File: src/rtl/data_island_multi_packet_serializer_if.sv
// Packet bus between an infoframe/audio packet scheduler and the data island
// serializer. A packet moves on a rising edge where packetValid && packetReady.
interface data_island_multi_packet_serializer_if;
    logic         packetValid;
    logic         packetReady;
    logic [23:0]  header;      // HB0..HB2, bit 0 sent first
    logic [223:0] subpackets;  // SB0 = [55:0] ... SB3 = [223:168]

    modport master (
        output packetValid,
        output header,
        output subpackets,
        input  packetReady
    );

    modport slave (
        input  packetValid,
        input  header,
        input  subpackets,
        output packetReady
    );
endinterface

File: src/rtl/data_island_multi_packet_serializer.sv
// HDMI data island serializer: lead guard band, N packets of 32 clocks each,
// trail guard band. Produces the TERC4 nibble streams with the header and
// subpacket BCH ECC computed on acceptance. A null packet is substituted
// (and underrun flagged) when no packet is offered at a slot boundary.
module data_island_multi_packet_serializer #(
    parameter int unsigned MAX_PACKETS  = 18,
    parameter int unsigned GUARD_CYCLES = 2
) (
    input  logic                               clock,
    input  logic                               resetN,
    input  logic                               islandStart,
    input  logic [$clog2(MAX_PACKETS+1)-1:0]   packetCount,
    input  logic                               hsync,
    input  logic                               vsync,
    data_island_multi_packet_serializer_if.slave pkt,
    output logic [3:0]                         terc4channel0,
    output logic [3:0]                         terc4channel1,
    output logic [3:0]                         terc4channel2,
    output logic                               isGuard,
    output logic                               isDataIsland,
    output logic                               busy,
    output logic                               underrun
);

    localparam int unsigned CNT_W = $clog2(MAX_PACKETS + 1);
    localparam int unsigned GRD_W = $clog2(GUARD_CYCLES + 1);
    localparam logic [CNT_W-1:0] CNT_MAX    = CNT_W'(MAX_PACKETS);
    localparam logic [CNT_W-1:0] CNT_ONE    = CNT_W'(1);
    localparam logic [GRD_W-1:0] GUARD_LAST = GRD_W'(GUARD_CYCLES - 1);
    localparam logic [GRD_W-1:0] GUARD_ONE  = GRD_W'(1);

    typedef enum logic [1:0] {
        IDLE,
        LEAD_GUARD,
        PACKET,
        TRAIL_GUARD
    } state_t;

    state_t                 state_q, state_d;
    logic [GRD_W-1:0]       guard_q, guard_d;
    logic [4:0]             clk_cnt_q, clk_cnt_d;
    logic [CNT_W-1:0]       slot_q, slot_d;
    logic [CNT_W-1:0]       count_q, count_d;
    logic [23:0]            hdr_q, hdr_d;
    logic [7:0]             hecc_q, hecc_d;
    logic [3:0][55:0]       sb_q, sb_d;
    logic [3:0][7:0]        secc_q, secc_d;
    logic                   underrun_q, underrun_d;

    logic [3:0]             ch0_q, ch0_d;
    logic [3:0]             ch1_q, ch1_d;
    logic [3:0]             ch2_q, ch2_d;
    logic                   is_guard_q, is_guard_d;
    logic                   is_island_q, is_island_d;
    logic                   busy_q, busy_d;
    logic                   packet_ready_q, packet_ready_d;

    logic                   accept;
    logic [31:0]            hdr_lane;
    logic [63:0]            sb_lane;

    // BCH ECC over the first nbits of data, LSB first, polynomial 0x83.
    function automatic logic [7:0] bch_ecc(input logic [55:0] data, input int unsigned nbits);
        logic [7:0] ecc;
        logic       f;
        ecc = '0;
        for (int unsigned i = 0; i < 56; i++) begin
            if (i < nbits) begin
                f   = ecc[0] ^ data[i];
                ecc = (ecc >> 1) ^ (f ? 8'h83 : 8'h00);
            end
        end
        return ecc;
    endfunction

    // packetReady is a registered pulse, so the handshake completes on the
    // edge right after it is seen high.
    assign accept = packet_ready_q;

    // Island sequencing and packet capture for the next cycle.
    always_comb begin
        state_d    = state_q;
        guard_d    = guard_q;
        clk_cnt_d  = clk_cnt_q;
        slot_d     = slot_q;
        count_d    = count_q;
        underrun_d = underrun_q;
        hdr_d      = hdr_q;
        hecc_d     = hecc_q;
        sb_d       = sb_q;
        secc_d     = secc_q;

        case (state_q)
            IDLE: begin
                if (islandStart && (packetCount != '0) && (packetCount <= CNT_MAX)) begin
                    state_d    = LEAD_GUARD;
                    guard_d    = '0;
                    count_d    = packetCount;
                    underrun_d = 1'b0;
                end
            end
            LEAD_GUARD: begin
                if (guard_q == GUARD_LAST) begin
                    state_d   = PACKET;
                    clk_cnt_d = '0;
                    slot_d    = '0;
                end else begin
                    guard_d = guard_q + GUARD_ONE;
                end
            end
            PACKET: begin
                if (clk_cnt_q == 5'd31) begin
                    clk_cnt_d = '0;
                    if (slot_q == count_q - CNT_ONE) begin
                        state_d = TRAIL_GUARD;
                        guard_d = '0;
                    end else begin
                        slot_d = slot_q + CNT_ONE;
                    end
                end else begin
                    clk_cnt_d = clk_cnt_q + 5'd1;
                end
            end
            TRAIL_GUARD: begin
                if (guard_q == GUARD_LAST) begin
                    state_d = IDLE;
                end else begin
                    guard_d = guard_q + GUARD_ONE;
                end
            end
            default: state_d = IDLE;
        endcase

        if (accept) begin
            hdr_d = pkt.packetValid ? pkt.header : '0;
            for (int unsigned k = 0; k < 4; k++) begin
                sb_d[k] = pkt.packetValid ? pkt.subpackets[k*56 +: 56] : '0;
            end
            hecc_d = bch_ecc({32'h0, hdr_d}, 24);
            for (int unsigned k = 0; k < 4; k++) begin
                secc_d[k] = bch_ecc(sb_d[k], 56);
            end
            if (!pkt.packetValid) begin
                underrun_d = 1'b1;
            end
        end
    end

    // Output values for the cycle the next state describes, so every output
    // is a flop yet lines up with the state it reports.
    always_comb begin
        ch0_d          = {2'b00, vsync, hsync};
        ch1_d          = '0;
        ch2_d          = '0;
        is_guard_d     = 1'b0;
        is_island_d    = 1'b0;
        packet_ready_d = 1'b0;
        busy_d         = (state_d != IDLE);
        hdr_lane       = {hecc_d, hdr_d};
        sb_lane        = '0;

        case (state_d)
            LEAD_GUARD: begin
                ch0_d[3:2]     = 2'b11;
                is_guard_d     = 1'b1;
                packet_ready_d = (guard_d == GUARD_LAST);
            end
            TRAIL_GUARD: begin
                ch0_d[3:2] = 2'b11;
                is_guard_d = 1'b1;
            end
            PACKET: begin
                is_island_d    = 1'b1;
                ch0_d[2]       = hdr_lane[clk_cnt_d];
                ch0_d[3]       = !((slot_d == '0) && (clk_cnt_d == '0));
                for (int unsigned k = 0; k < 4; k++) begin
                    sb_lane  = {secc_d[k], sb_d[k]};
                    ch1_d[k] = sb_lane[{clk_cnt_d, 1'b0}];
                    ch2_d[k] = sb_lane[{clk_cnt_d, 1'b1}];
                end
                packet_ready_d = (clk_cnt_d == 5'd31) && (slot_d != count_q - CNT_ONE);
            end
            default: ;
        endcase
    end

    // State, held packet and registered outputs.
    always_ff @(posedge clock or negedge resetN) begin
        if (!resetN) begin
            state_q        <= IDLE;
            guard_q        <= '0;
            clk_cnt_q      <= '0;
            slot_q         <= '0;
            count_q        <= '0;
            hdr_q          <= '0;
            hecc_q         <= '0;
            sb_q           <= '0;
            secc_q         <= '0;
            underrun_q     <= 1'b0;
            ch0_q          <= '0;
            ch1_q          <= '0;
            ch2_q          <= '0;
            is_guard_q     <= 1'b0;
            is_island_q    <= 1'b0;
            busy_q         <= 1'b0;
            packet_ready_q <= 1'b0;
        end else begin
            state_q        <= state_d;
            guard_q        <= guard_d;
            clk_cnt_q      <= clk_cnt_d;
            slot_q         <= slot_d;
            count_q        <= count_d;
            hdr_q          <= hdr_d;
            hecc_q         <= hecc_d;
            sb_q           <= sb_d;
            secc_q         <= secc_d;
            underrun_q     <= underrun_d;
            ch0_q          <= ch0_d;
            ch1_q          <= ch1_d;
            ch2_q          <= ch2_d;
            is_guard_q     <= is_guard_d;
            is_island_q    <= is_island_d;
            busy_q         <= busy_d;
            packet_ready_q <= packet_ready_d;
        end
    end

    assign terc4channel0   = ch0_q;
    assign terc4channel1   = ch1_q;
    assign terc4channel2   = ch2_q;
    assign isGuard         = is_guard_q;
    assign isDataIsland    = is_island_q;
    assign busy            = busy_q;
    assign underrun        = underrun_q;
    assign pkt.packetReady = packet_ready_q;

endmodule

File: src/flat_wrapper.sv
// flat-port wrapper written by rule: the top's interface ports become plain ports
module data_island_multi_packet_serializer_flat 
#(
    parameter int unsigned MAX_PACKETS  = 18,
    parameter int unsigned GUARD_CYCLES = 2
)
  (clock, resetN, islandStart, packetCount, hsync, vsync, terc4channel0, terc4channel1, terc4channel2, isGuard, isDataIsland, busy, underrun, pkt_packetValid, pkt_header, pkt_subpackets, pkt_packetReady);
  data_island_multi_packet_serializer_if pkt_i ();
  input  logic clock;
  input  logic resetN;
  input  logic islandStart;
  input  logic [$clog2(MAX_PACKETS+1)-1:0] packetCount;
  input  logic hsync;
  input  logic vsync;
  output logic [3:0] terc4channel0;
  output logic [3:0] terc4channel1;
  output logic [3:0] terc4channel2;
  output logic isGuard;
  output logic isDataIsland;
  output logic busy;
  output logic underrun;
  input wire logic [$bits(pkt_i.packetValid)-1:0] pkt_packetValid;
  input wire logic [$bits(pkt_i.header)-1:0] pkt_header;
  input wire logic [$bits(pkt_i.subpackets)-1:0] pkt_subpackets;
  output wire logic [$bits(pkt_i.packetReady)-1:0] pkt_packetReady;
  assign pkt_i.packetValid = pkt_packetValid;
  assign pkt_i.header = pkt_header;
  assign pkt_i.subpackets = pkt_subpackets;
  assign pkt_packetReady = pkt_i.packetReady;
  data_island_multi_packet_serializer #(.MAX_PACKETS(MAX_PACKETS), .GUARD_CYCLES(GUARD_CYCLES)) u_core (.clock(clock), .resetN(resetN), .islandStart(islandStart), .packetCount(packetCount), .hsync(hsync), .vsync(vsync), .pkt(pkt_i), .terc4channel0(terc4channel0), .terc4channel1(terc4channel1), .terc4channel2(terc4channel2), .isGuard(isGuard), .isDataIsland(isDataIsland), .busy(busy), .underrun(underrun));
endmodule
File: config.mk
export PLATFORM = asap7
export DESIGN_NAME = data_island_multi_packet_serializer_flat
export DESIGN_NICKNAME = d
export VERILOG_FILES = /design/src/rtl/data_island_multi_packet_serializer_if.sv /design/src/rtl/data_island_multi_packet_serializer.sv /design/src/flat_wrapper.sv
export SDC_FILE = /design/constraint.sdc
export NUM_CORES = 1
export LEC_CHECK = 0
export BUFFER_PORTS_ARGS = -buffer_cell BUFx2_ASAP7_75t_R
export CAP_MARGIN = 10
export CORE_MARGIN = 1
export CORE_UTILIZATION = 48
export CORNER = TC
export CTS_CLUSTER_DIAMETER = 10
export CTS_CLUSTER_SIZE = 10
export DETAILED_ROUTE_END_ITERATION = 8
export PLACE_DENSITY = 0.72
export SLEW_MARGIN = 0
export SYNTH_ARGS = -nofsm -noshare
export SYNTH_HDL_FRONTEND = slang
export SYNTH_SLANG_ARGS = --single-unit
export TNS_END_PERCENT = 5
File: constraint.sdc
# times in ps, capacitances in fF
create_clock -name clock -period 890 [get_ports clock]
set_clock_uncertainty 10 [all_clocks]
set_input_delay 89 -clock clock [delete_from_list [all_inputs] [get_ports clock]]
set_output_delay 89 -clock clock [all_outputs]
set_load 2 [all_outputs]
# --- Yosys cells after proc, flatten, opt, wreduce, memory -nomap -nowiden ---
# Cells that the tools add are included.
totals:
  inputBits: 259
  wordCells: 845
  regBits: 324
  out_inout_bits: 17
op_classes:
  reduce_logical: 13
  add_sub_neg: 4
  bitwise_logic: 486
  n_lt_le_gt_ge: 4
  n_eq_ne: 12
  n_mux: 303
ops:
  columns: ["cell", "count"]
  rows:
  - ["$mux W8", 249]
  - ["$xor A7 B8 Y8", 243]
  - ["$xor A1 B1 Y1", 243]
  - ["$mux W224", 1]
  - ["$mux W56", 4]
  - ["$mux W24", 2]
  - ["$bmux W1 S5", 9]
  - ["$mux W32", 1]
  - ["$mux W5", 5]
  - ["$pmux W5 S2", 2]
  - ["$mux W2", 9]
  - ["$mux W1", 15]
  - ["$lt A6 B7 Y1 const B", 2]
  - ["$add A5 B1 Y5 const B", 2]
  - ["$eq A5 B5 Y1 const B", 2]
  - ["$logic_not A5 Y1", 2]
  - ["$eq A2 B1 Y1 const B", 4]
  - ["$eq A2 B2 Y1 const B", 4]
  - ["$mux W4", 2]
  - ["$pmux W2 S4", 1]
  - ["$lt A5 B6 Y1 const B", 1]
  - ["$pmux W2 S3", 1]
  - ["$eq A5 B5 Y1", 1]
  - ["$le A5 B5 Y1 const B", 1]
  - ["other kinds (12)", 16]

# --- Depth between registers and ports, before layout ---
# Gate-level depths: netlist of run 1.
depth:
  word_depth: 171
  mapped_depth: 25
  mapped_depth_nobuf: 23

# --- Least setup slack after synthesis of run 1 ---
# OpenSTA, ideal clock, no wires.
synth_timing:
  path_type: "input port to flip-flop"
  startpoint: "in pkt_packetValid"
  endpoint: "reg u_core.ch2_q[0], in the netlist u_core.terc4channel2[0]"
  t_required_ps: 861.0
  cell_stages: 24
  n_path_buf: 3
  arrival_time_ps: 839.4
  setup_slack_ps: 21.6
  setup_ps: 19.0
  path_cell_list: "BUFx3 > BUFx3 > BUFx3 > NAND2x1 > XNOR2x2 > OR3x1 > AND2x2 > XOR2x2 > XNOR2x2 > XNOR2x2 > XNOR2x1 > XOR2x2 > XNOR2x1 > XNOR2x2 > OR3x1 > AND3x1 > OR3x1 > AO21x2 > AO21x2 > AND3x2 > OAI21x1 > AND3x1 > OA31x2 > OA31x2"
synth_between:
  elab_chain_len: 171
  elab_cells_between_ends: 172
  cone_classes: "mux (62); bitwise (110)"
synth_lines:
  columns: ["element", "line_no", "source"]
  rows:
  - ["start, declared", "flat_wrapper.sv:22", "input wire logic [$bits(pkt_i.packetValid)-1:0] pkt_packetValid;"]
  - ["$mux W56 (*)", "data_island_multi_packet_serializer.sv:137", "sb_d[k] = pkt.packetValid ? pkt.subpackets[k*56 +: 56] : '0;"]
  - ["$mux W8", "data_island_multi_packet_serializer.sv:70", "ecc = (ecc >> 1) ^ (f ? 8'h83 : 8'h00);"]
  - ["$xor A1 B1 Y1", "data_island_multi_packet_serializer.sv:69", "f = ecc[0] ^ data[i];"]
  - ["$mux W8", "data_island_multi_packet_serializer.sv:70", null]
  - ["$xor A7 B8 Y8", "data_island_multi_packet_serializer.sv:70", null]
  - ["$xor A1 B1 Y1", "data_island_multi_packet_serializer.sv:69", null]
  - ["$mux W8", "data_island_multi_packet_serializer.sv:70", null]
  - ["$xor A7 B8 Y8", "data_island_multi_packet_serializer.sv:70", null]
  - ["(+156 left out)", null, null]
  - ["$xor A1 B1 Y1", "data_island_multi_packet_serializer.sv:69", null]
  - ["$mux W8", "data_island_multi_packet_serializer.sv:70", null]
  - ["$xor A7 B8 Y8", "data_island_multi_packet_serializer.sv:70", null]
  - ["$mux W32", "data_island_multi_packet_serializer.sv:134", "if (accept) begin"]
  - ["$bmux W1 S5 (*)", "data_island_multi_packet_serializer.sv:179", "ch2_d[k] = sb_lane[{clk_cnt_d, 1'b1}];"]
  - ["$mux W1 (not written as such) (*)", "data_island_multi_packet_serializer.sv:179", null]
  - ["$mux W4 (*)", "data_island_multi_packet_serializer.sv:162", "case (state_d)"]
  - ["net u_core.ch2_d[0]", "data_island_multi_packet_serializer.sv:52", "logic [3:0] ch2_q, ch2_d;"]
  - ["end signal, assigned", "data_island_multi_packet_serializer.sv:220", "ch2_q <= ch2_d;"]
  - ["end, declared", "data_island_multi_packet_serializer.sv:52", null]
# Mark *: on every way through the listed nets, which the timed path passes. The rest lies on a longest branch. The select of a mux whose other input is x is not followed.
# A chain may end at the register's enable or synchronous reset.

# --- Worst setup path after layout of run 1 ---
layout_timing:
  startpoint: "in pkt_subpackets[2]"
  endpoint: "reg u_core.ch2_q[0], in the netlist u_core.terc4channel2[0]"
layout_between:
  elab_chain_len: 167
layout_lines:
  columns: ["element", "line_no", "source"]
  rows:
  - ["start, declared", "flat_wrapper.sv:24", "input wire logic [$bits(pkt_i.subpackets)-1:0] pkt_subpackets;"]
  - ["$mux W56 (*)", "data_island_multi_packet_serializer.sv:137", null]
  - ["$xor A1 B1 Y1 (*)", "data_island_multi_packet_serializer.sv:69", null]
  - ["$mux W8 (*)", "data_island_multi_packet_serializer.sv:70", null]
  - ["$xor A7 B8 Y8 (*)", "data_island_multi_packet_serializer.sv:70", null]
  - ["$xor A1 B1 Y1", "data_island_multi_packet_serializer.sv:69", null]
  - ["$mux W8", "data_island_multi_packet_serializer.sv:70", null]
  - ["$xor A7 B8 Y8 (*)", "data_island_multi_packet_serializer.sv:70", null]
  - ["$xor A1 B1 Y1", "data_island_multi_packet_serializer.sv:69", null]
  - ["(+152 left out)", null, null]
  - ["$xor A1 B1 Y1", "data_island_multi_packet_serializer.sv:69", null]
  - ["$mux W8", "data_island_multi_packet_serializer.sv:70", null]
  - ["$xor A7 B8 Y8 (*)", "data_island_multi_packet_serializer.sv:70", null]
  - ["$mux W32 (*)", "data_island_multi_packet_serializer.sv:134", null]
  - ["$bmux W1 S5 (*)", "data_island_multi_packet_serializer.sv:179", null]
  - ["$mux W1 (not written as such) (*)", "data_island_multi_packet_serializer.sv:179", null]
  - ["$mux W4 (*)", "data_island_multi_packet_serializer.sv:162", null]
  - ["net u_core.ch2_d[0]", "data_island_multi_packet_serializer.sv:52", null]
# Marked as above.

==> impl_metrics.json, run 1 <==
{
  "synth_top_cell_area_share_pct": 32.5,
  "std_cell_rows": 103,
  "diodes": 0,
  "grt_use_total_pct": 12.2,
  "min_period_ps": 824,
  "cp.arrival_ps": 882,
  "grt_pass1_wl_um": 13700,
  "drt_pass1_iterations": 4,
  "routed_via_density": 7.45,
  "violations": "max-slew violations",
  "nNetsFinal": 3461,
  "drc": 0,
  "h-tree-depth": 2,
  "gr-total-overflow": 0,
  "clkSlewWorstSetupHoldPaths_ps": 12,
  "area_growth_syn_to_layout_pct": 15.5,
  "period_share_pct": 92.6,
  "layout_commonest_cell": "XNOR2x2",
  "critPathKind": "input pin to flop",
  "startpoint_type": "input pin",
  "worst_pin_slew_ps": 367,
  "cts_root_buf": "BUFx8",
  "hold_violations": 0,
  "die_h_um": 30.0,
  "synth_cell_type_count": 37,
  "pre_cts_ws_ps": -19.8,
  "grt_max_degree": 198,
  "layout_common_cells": "477 x XNOR2x2, 323 x DFFASRHQNx1, 323 x TIEHIx1",
  "synth_top_cell_by_area": "DFFASRHQNx1",
  "ant_nets": 0,
  "core_area_sq_um": 776,
  "drt_wl_total_um": 9250,
  "synthTopCellsByArea": "DFFASRHQNx1 33%, XNOR2x2 20%, XOR2x2 5.9%",
  "cts_sinks": 323,
  "syn_avg_cell_area_sq_um": 0.147,
  "critPathLaunch": "pkt_subpackets[2]",
  "rsz0062_at_grt": "no",
  "relSlewSlack_pct": -14.7,
  "end_kind": "flop",
  "drive_above_1_share_pct": 45.5,
  "max_freq_ghz": 1.21,
  "gp_congestion": 0.600,
  "drv_cap": 0,
  "reg2reg_from": "u_core.state_q[0]",
  "syn-instance-count": 2566,
  "cts_made_buffers": 39,
  "yosys_warnings": 1,
  "drv_slew": 53,
  "drt-initial-drc-count": 697,
  "die_w_um": 30.0,
  "hold_path_class": "input pin to asynchronous set/reset pin",
  "avgRoutedWirePerCell_um": 2.67,
  "ys_seq_area_share_pct": 32.5,
  "dieArea_sq_um": 900,
  "cts_resized": 0,
  "path_max_fanout": 6,
  "clock_latency_ps": 94,
  "netlist_area_sq_um": 376,
  "setup_slack_ps": 66.1,
  "vias": 25800,
  "ys_ff_latch": 323,
  "ios": 276,
  "required_ps": 948,
  "cts.path.max_buffers": 3,
  "numPortBuffers": 275,
  "setup_viol": 0,
  "status": "complete, but fails checks",
  "worstRegToRegCells": 14,
  "grt_pass1_vias": 24100,
  "cts_tree": "done",
  "initial_core_util_pct": 48.5,
  "dp_hpwl_um": 6780
}
cell usage after synthesis (all sizes together):
cell / count
OA31: 4
AND3: 80
DFFASRHQN: 323
OR4: 11
OR2: 94
AO32: 1
OAI22: 1
AOI21: 16
NOR3: 4
BUF: 141
AO21: 166
NAND2: 160
XOR2: 140
AO221: 21
NAND3: 5
OR5: 3
OAI21: 105
AOI22: 2
AO222: 36
NOR2: 52
AND2: 145
TIEHI: 1
OA211: 50
AO22: 103
XNOR2: 566
OA21: 46
AOI211: 6
INV: 233
AND4: 10
OR3: 41
final cells by class:
type | count | area [sq um]
inverter | 233 | 10.2
clock inverter | 3 | 0.248
tap | 258 | 7.52
fill | 3852 | 342
tie | 323 | 14.1
timing repair buffer | 414 | 34.1
sequential | 323 | 122
multi-input combinational | 1868 | 233
clock buffer | 44 | 12.6
sequential cells by signal, indices dropped and copies added, names as in the netlist:
register and cells:
u_core.isDataIsland 1, u_core.slot_q 5, u_core.terc4channel2 4, u_core.hecc_q 8, u_core.terc4channel1 4, u_core.sb_q 224, u_core.clk_cnt_q 5, u_core.count_q 5
u_core.busy 1, u_core.underrun 1, u_core.guard_q 2, u_core.secc_q 32, u_core.hdr_q 24, u_core.state_q 2, u_core.pkt.packetReady 1, u_core.terc4channel0 4
metal layers:
metal | share of wire, % | GRT usage, % | routed length, um
M2 | 35 | 27.8 | 3220
M4 | 12 | 3.29 | 1080
M7 | 0.076 | 0 | 7
M3 | 50 | 25.3 | 4590
M6 | 0 | 0 | 0
M5 | 3.9 | 3.03 | 359
metrics by stage:
| step | hold WS, ps | area, sq um | utilization (%) | std cells | setup TNS, ps |
|---|---|---|---|---|---|
| 2_1_floorplan | 42.4 | 390 | - | 2888 | 0 |
| 3_3_place_gp | 43.5 | 420 | 54.2 | 3414 | -10.4 |
| 3_5_place_dp | 43.8 | 420 | 54.2 | 3414 | -88.4 |
| 4_1_cts | 1.29 | 434 | 55.8 | 3464 | 0 |
| 5_1_grt | 0.548 | 434 | 56.0 | 3466 | 0 |
| 6_report | 3.41 | 434 | 56.0 | 3466 | 0 |
path summary, 6_finish.rpt:
path | slack, ps | endpoint
hold reg to reg | 44 | u_core.sb_q[219]
hold / removal | 3 | u_core.terc4channel0[0]
setup / recovery | 66 | u_core.terc4channel2[0]
max in group asynchronous | 614 | u_core.hdr_q[16]
setup reg to reg | 189 | u_core.terc4channel1[0]
min in group clock | 5 | u_core.terc4channel0[0]
worst max-delay path, cell delays in order:
cell	delay, ps
BUFx2	17
XNOR2x1	26
XNOR2x1	30
XNOR2x2	42
OR3x1	43
OA211x2	44
OR4x1	47
XOR2x2	45
XOR2x2	34
XNOR2x1	33
XOR2x2	42
XNOR2x1	27
XNOR2x2	44
OR3x1	39
AND3x1	25
OR3x1	38
AO21x2	34
AO21x2	30
AND3x2	22
OAI21x1	31
AND3x1	39
OA31x2	30
OA31x2	26
kinds of logic (layout without fill, tap and decap cells):
kind of cell | count (synthesis) | after routing | share of synthesized area [%]
compound gates | 557 | 557 | 17.2
xor+xnor | 706 | 706 | 30.4
buf+inv | 374 | 694 | 5.47
flops | 323 | 323 | 32.5
other cells | 1 | 323 | 0.0116
simple gates | 605 | 605 | 14.4
timing repair:
item | CTS | global route
setup buffers | 0 | 0
endpoints found under the hold margin | 6 | 0
setup endpoints to repair | 0 | 0
hold buffers | 3 | 0
Power of run 1 is left out: the tool's default activity adds up to more than one toggle a clock period on the data nets, which glitch-free logic cannot reach.
==> run 2: changes to the inputs <==
--- a/config.mk
+++ b/config.mk
@@ -5,15 +5,16 @@
 export SDC_FILE = /design/constraint.sdc
 export NUM_CORES = 1
 export LEC_CHECK = 0
+export ABC_AREA = 1
 export BUFFER_PORTS_ARGS = -buffer_cell BUFx2_ASAP7_75t_R
 export CAP_MARGIN = 10
 export CORE_MARGIN = 1
-export CORE_UTILIZATION = 48
+export CORE_UTILIZATION = 50
 export CORNER = TC
 export CTS_CLUSTER_DIAMETER = 10
 export CTS_CLUSTER_SIZE = 10
 export DETAILED_ROUTE_END_ITERATION = 8
-export PLACE_DENSITY = 0.72
+export PLACE_DENSITY = 0.74
 export SLEW_MARGIN = 0
 export SYNTH_ARGS = -nofsm -noshare
 export SYNTH_HDL_FRONTEND = slang
==> impl_metrics.json, run 2 <==
{
  "status": "complete, but fails checks",
  "violations": "negative setup slack",
  "drt_pass1_iterations": 4,
  "dp_hpwl_um": 9060,
  "grt_max_degree": 139,
  "reg2reg_from": "u_core.state_q[0]",
  "std_cell_rows": 112,
  "slowest_stage": "XOR2x2",
  "synth-async-reset-ratio_pct": 100,
  "largest_register_ffs": 224,
  "gr-total-overflow": 0,
  "vias": 36600,
  "avgRoutedWirePerCell_um": 2.26,
  "max_freq_ghz": 0.780,
  "ios": 276,
  "cts_tree": "done",
  "min_period_ps": 1282,
  "required_ps": 949,
  "netlist_area_sq_um": 462,
  "finalSetupTns_ps": -12152,
  "dieArea_sq_mm": 0.00105,
  "ys_seq_area_share_pct": 26.5,
  "worst_pin_slew_ps": 315,
  "cts_made_buffers": 39,
  "drt_wl_total_um": 11700,
  "drive_above_1_share_pct": 40.6,
  "initial_core_util_pct": 50.3,
  "startpoint_type": "input pin",
  "cts_sinks": 323,
  "path_max_fanout": 8,
  "syn-instance-count": 3601,
  "area_growth_syn_to_layout_pct": 26.1,
  "hold_path_class": "input pin to asynchronous set/reset pin",
  "drv_slew": 0,
  "yosys_warnings": 1,
  "cts_root_buf": "BUFx8",
  "regMostFlops": "u_core.sb_q",
  "h-tree-depth": 2,
  "end_kind": "flop",
  "cpPeakStageDelay_ps": 40,
  "drt-initial-drc-count": 664,
  "routed_via_density": 7.11,
  "layout_commonest_cell": "BUFx3",
  "clkSlewWorstSetupHoldPaths_ps": 11,
  "relSlewSlack_pct": 1.60,
  "drc": 0,
  "diodes": 0,
  "core_area_sq_um": 918,
  "rsz0062_at_grt": "yes",
  "period_share_pct": 144,
  "layout_common_cells": "687 x BUFx3, 422 x AOI21x1, 363 x OAI21x1",
  "hold_violations": 0,
  "numPortBuffers": 275,
  "grt_use_total_pct": 13.3,
  "yosysMostFrequentCell": "AOI21x1",
  "n_fill_cell": 4777,
  "cp.arrival_ps": 1342,
  "cts.path.max_buffers": 3,
  "critPathKind": "input pin to flop",
  "die_h_um": 32.4,
  "synthTopCellsByCount": "422 x AOI21x1, 369 x NOR2x1, 365 x INVx1, 363 x OAI21x1, 323 x DFFASRHQNx1",
  "setup_viol": 40,
  "drv_cap": 0,
  "nNetsFinal": 5119,
  "clock_latency_ps": 95,
  "largestRegisters": "u_core.sb_q x224, u_core.secc_q x32, u_core.hdr_q x24",
  "ant_nets": 0,
  "critPathLaunch": "pkt_packetValid",
  "gp_congestion": 0.594,
  "syn_avg_cell_area_sq_um": 0.128,
  "ys_ff_latch": 323,
  "synth_top_cell_by_area": "DFFASRHQNx1",
  "synth_cell_type_count": 40,
  "synthFlopType": "DFFASRHQNx1",
  "synth_top_cell_area_share_pct": 26.5,
  "die_w_um": 32.4,
  "grt_pass1_vias": 34100,
  "critPathMostFrequentCell": "OAI21x1",
  "setup_slack_ps": -392,
  "grt_pass1_wl_um": 17900,
  "synthTopCellsByArea": "DFFASRHQNx1 27%, AOI21x1 11%, XOR2x2 9.8%"
}
[run 2: cell types whose count changed after synthesis, moves of 90 or more]
| cell | previous run | this run |
|---|---|---|
| AND2x2 | 145 | 287 |
| AO22x1 | 103 | 7 |
| AOI21x1 | 16 | 422 |
| INVx1 | 233 | 365 |
| NAND2x1 | 160 | 255 |
| NOR2x1 | 52 | 369 |
| OAI21x1 | 105 | 363 |
| OR2x2 | 94 | 4 |
| XNOR2x2 | 477 | 139 |
| XOR2x2 | 139 | 281 |
[run 2: path summary, 6_finish.rpt]
path,to,cells after the start,slack (ps)
hold / removal,u_core.sb_q[162],2,5
setup reg to reg,u_core.terc4channel1[3],13,249
hold reg to reg,u_core.sb_q[24],1,44
min in group clock,u_core.count_q[0],2,13
max in group asynchronous,u_core.sb_q[84],4,642
setup / recovery,u_core.terc4channel1[0],51,-392
[run 2: cell type report]
type                    instances  area [sq um]  share of cell area [%]
flip-flops and latches        323           122                    21.0
repair buffers               1036          91.5                    15.7
inverters                     382          17.4                    2.98
multi-input cells            2755           315                    54.1
clock inverters                 4         0.919                   0.158
clock buffers                  42          12.5                    2.14
tie cells                     323          14.1                    2.43
well taps                     281          8.19                    1.41
[run 2: cell families after synthesis]
| family | synth area share, % |
|---|---|
| compound gates | 29.5 |
| simple gates | 22.9 |
| buf+inv | 6.02 |
| xor+xnor | 15.0 |
| flops | 26.5 |
| other cells | 0.00947 |
[run 2: worst max-delay path, delay by kind of cell]
family	cells	cell delay, ps
xor gates and xnor gates	7	261
buffers and inverters	7	154
AOI/OAI and AO/OA	21	467
and+or+nand+nor	16	353
[run 2: stage by stage]
stage                     instances  hold WS, ps  util [%]  setup WS (ps)  cell area, sq um
after floorplan                3923         42.3         -           -434               477
after global placement         5020         43.4      60.7           -480               557
after detailed placement       5020         44.4      60.7           -499               557
after CTS                      5122         2.52      63.0           -361               578
after global routing           5146         4.10      63.4           -428               582
final                          5146         4.95      63.4           -392               582
[run 2: routing by layer]
layer	track usage (%)	routed length, um
M7	0	0
M6	0	2
M5	1.92	269
M4	2.97	1360
M3	28.5	5950
M2	31.2	4070
[run 2: timing repair]
item / CTS / global route
cloned: 2 / 0
setup buffers: 49 / 23
hold buffers: 5 / 0
resized for setup: 49 / 11
setup endpoints to repair: 41 / 41
endpoints found under the hold margin: 32 / 0
pin swaps: 218 / 99
Power of run 2 is left out for the same reason.
==> run 3: changes to the inputs <==
--- a/config.mk
+++ b/config.mk
@@ -8,14 +8,16 @@
 export ABC_AREA = 1
 export BUFFER_PORTS_ARGS = -buffer_cell BUFx2_ASAP7_75t_R
 export CAP_MARGIN = 10
+export CELL_PAD_IN_SITES_DETAIL_PLACEMENT = 1
+export CELL_PAD_IN_SITES_GLOBAL_PLACEMENT = 1
 export CORE_MARGIN = 1
-export CORE_UTILIZATION = 50
+export CORE_UTILIZATION = 49
 export CORNER = TC
 export CTS_CLUSTER_DIAMETER = 10
 export CTS_CLUSTER_SIZE = 10
 export DETAILED_ROUTE_END_ITERATION = 8
-export PLACE_DENSITY = 0.74
-export SLEW_MARGIN = 0
+export PLACE_DENSITY = 0.84
+export SLEW_MARGIN = 20
 export SYNTH_ARGS = -nofsm -noshare
 export SYNTH_HDL_FRONTEND = slang
 export SYNTH_SLANG_ARGS = --single-unit
==> constraint.sdc (replaced) <==
# times in ps, capacitances in fF
create_clock -name clock -period 1300 [get_ports clock]
set_clock_uncertainty 10 [all_clocks]
set_input_delay 130 -clock clock [delete_from_list [all_inputs] [get_ports clock]]
set_output_delay 130 -clock clock [all_outputs]
set_load 2 [all_outputs]
==> impl_metrics.json, run 3 (synthesized netlist as in run 2, its figures left out) <==
{
  "violations": "negative setup slack",
  "slowest_stage": "XOR2x2",
  "min_from": "vsync",
  "gr-total-overflow": 0,
  "dieArea_sq_mm": 0.00107,
  "drive_above_1_share_pct": 37.7,
  "worstRegToRegCells": 15,
  "relSlewSlack_pct": 26.9,
  "design_area_sq_um": 568,
  "ios": 276,
  "grt_pass1_vias": 35300,
  "gp_congestion": 0.595,
  "die_h_um": 32.7,
  "grt_max_degree": 184,
  "drv_slew": 0,
  "cts_root_buf": "BUFx8",
  "startpoint_type": "input pin",
  "setup_slack_ps": -22.8,
  "cts_tree": "done",
  "nNetsFinal": 4973,
  "critPathMostFrequentCell": "OAI21x1",
  "clkSlewWorstSetupHoldPaths_ps": 12,
  "cts_sinks": 323,
  "clock_latency_ps": 97,
  "routed_via_density": 7.31,
  "regMostFlops": "u_core.sb_q",
  "drt_pass1_iterations": 4,
  "min_period_ps": 1323,
  "drc": 0,
  "die_w_um": 32.7,
  "placed_cell_area_sq_um": 549,
  "fin_cells": 5000,
  "cts_made_buffers": 38,
  "largestRegisters": "u_core.sb_q x224, u_core.secc_q x32, u_core.hdr_q x24",
  "hold_violations": 0,
  "finalSetupTns_ps": -126,
  "required_ps": 1372,
  "drt-initial-drc-count": 759,
  "drt_wl_total_um": 12800,
  "worst_pin_slew_ps": 234,
  "hold_buffers": 0,
  "critPathKind": "input pin to flop",
  "numPortBuffers": 275,
  "layout_common_cells": "556 x BUFx3, 422 x AOI21x1, 363 x OAI21x1",
  "diodes": 0,
  "layout_commonest_cell": "BUFx3",
  "rsz0062_at_grt": "yes",
  "dp_cells": 4937,
  "reg2reg_from": "u_core.state_q[0]",
  "area_growth_syn_to_layout_pct": 23.0,
  "cp.arrival_ps": 1395,
  "max_freq_ghz": 0.756,
  "period_share_pct": 102,
  "std_cell_rows": 113,
  "hold_path_class": "input pin to flop",
  "status": "complete, but fails checks",
  "pre_cts_ws_ps": -137,
  "n_fill_cell": 7099,
  "vias": 36600,
  "grt_pass1_wl_um": 19400,
  "critPathLaunch": "pkt_packetValid",
  "drv_cap": 0,
  "dp_hpwl_um": 9940,
  "cpPeakStageDelay_ps": 48,
  "setup_viol": 8,
  "end_kind": "flop",
  "ant_nets": 0,
  "initial_core_util_pct": 49.4,
  "largest_register_ffs": 224,
  "avgRoutedWirePerCell_um": 2.56,
  "path_max_fanout": 18,
  "whs_path_depth": 1,
  "h-tree-depth": 2,
  "grt_use_total_pct": 14.2,
  "cts.path.max_buffers": 3,
  "core_area_sq_um": 934
}
## run 3: cell count changes in the layout (fill, tap and decap cells not counted), sizes merged
cell | previous run | this run
INV | 384 | 385
BUF | 1078 | 930
CKINVDC | 2 | 1
## run 3: path summary, 6_finish.rpt
path | to | slack, ps
max in group asynchronous | u_core.sb_q[126] | 1031
worst max-delay path | u_core.terc4channel1[3] | -23
min in group asynchronous | u_core.sb_q[162] | 31
worst min-delay path | u_core.terc4channel0[1] | 25
worst min register to register | u_core.sb_q[169] | 44
worst max register to register | u_core.terc4channel1[1] | 612
## run 3: layout make-up
cell class / count / area, sq um / share of cell area, %
tie cells: 323 / 14.1 / 2.49
repair buffers: 891 / 80.7 / 14.2
clock buffers: 39 / 11.7 / 2.05
flip-flops and latches: 323 / 122 / 21.6
well taps: 283 / 8.25 / 1.45
inverters: 382 / 17.1 / 3.01
multi-input cells: 2755 / 313 / 55.1
clock inverters: 4 / 0.744 / 0.131
## run 3: critical path, delay by kind of cell
kind            cells  cell delay, ps
simple gates       16             309
xor+xnor            9             332
buf+inv             8             176
compound gates     19             429
## run 3: per-layer routing
layer	global-route usage (%)	up-vias	routed length [um]	share of wire [%]
M7	0.0983	-	10	0.078
M1	-	13800	-	-
M3	31.1	2148	6770	53
M6	0	2	1	0.0078
M2	31.9	20300	4400	34
M5	2.79	4	359	2.8
M4	2.90	281	1270	9.9
## run 3: repair_timing
action / 4_1_cts / 5_1_grt
gates resized for setup: 26 / 1
endpoints found under the setup margin: 13 / 24
pin swaps: 47 / 15
setup buffers: 10 / 0
## run 3: stage by stage
stage          hold slack [ps]  util [%]
2_1_floorplan             42.3         -
3_3_place_gp              43.8      58.8
3_5_place_dp              44.3      58.8
4_1_cts                   21.6      60.4
5_1_grt                   21.1      60.8
6_report                  25.2      60.8
Power of run 3 is left out for the same reason.
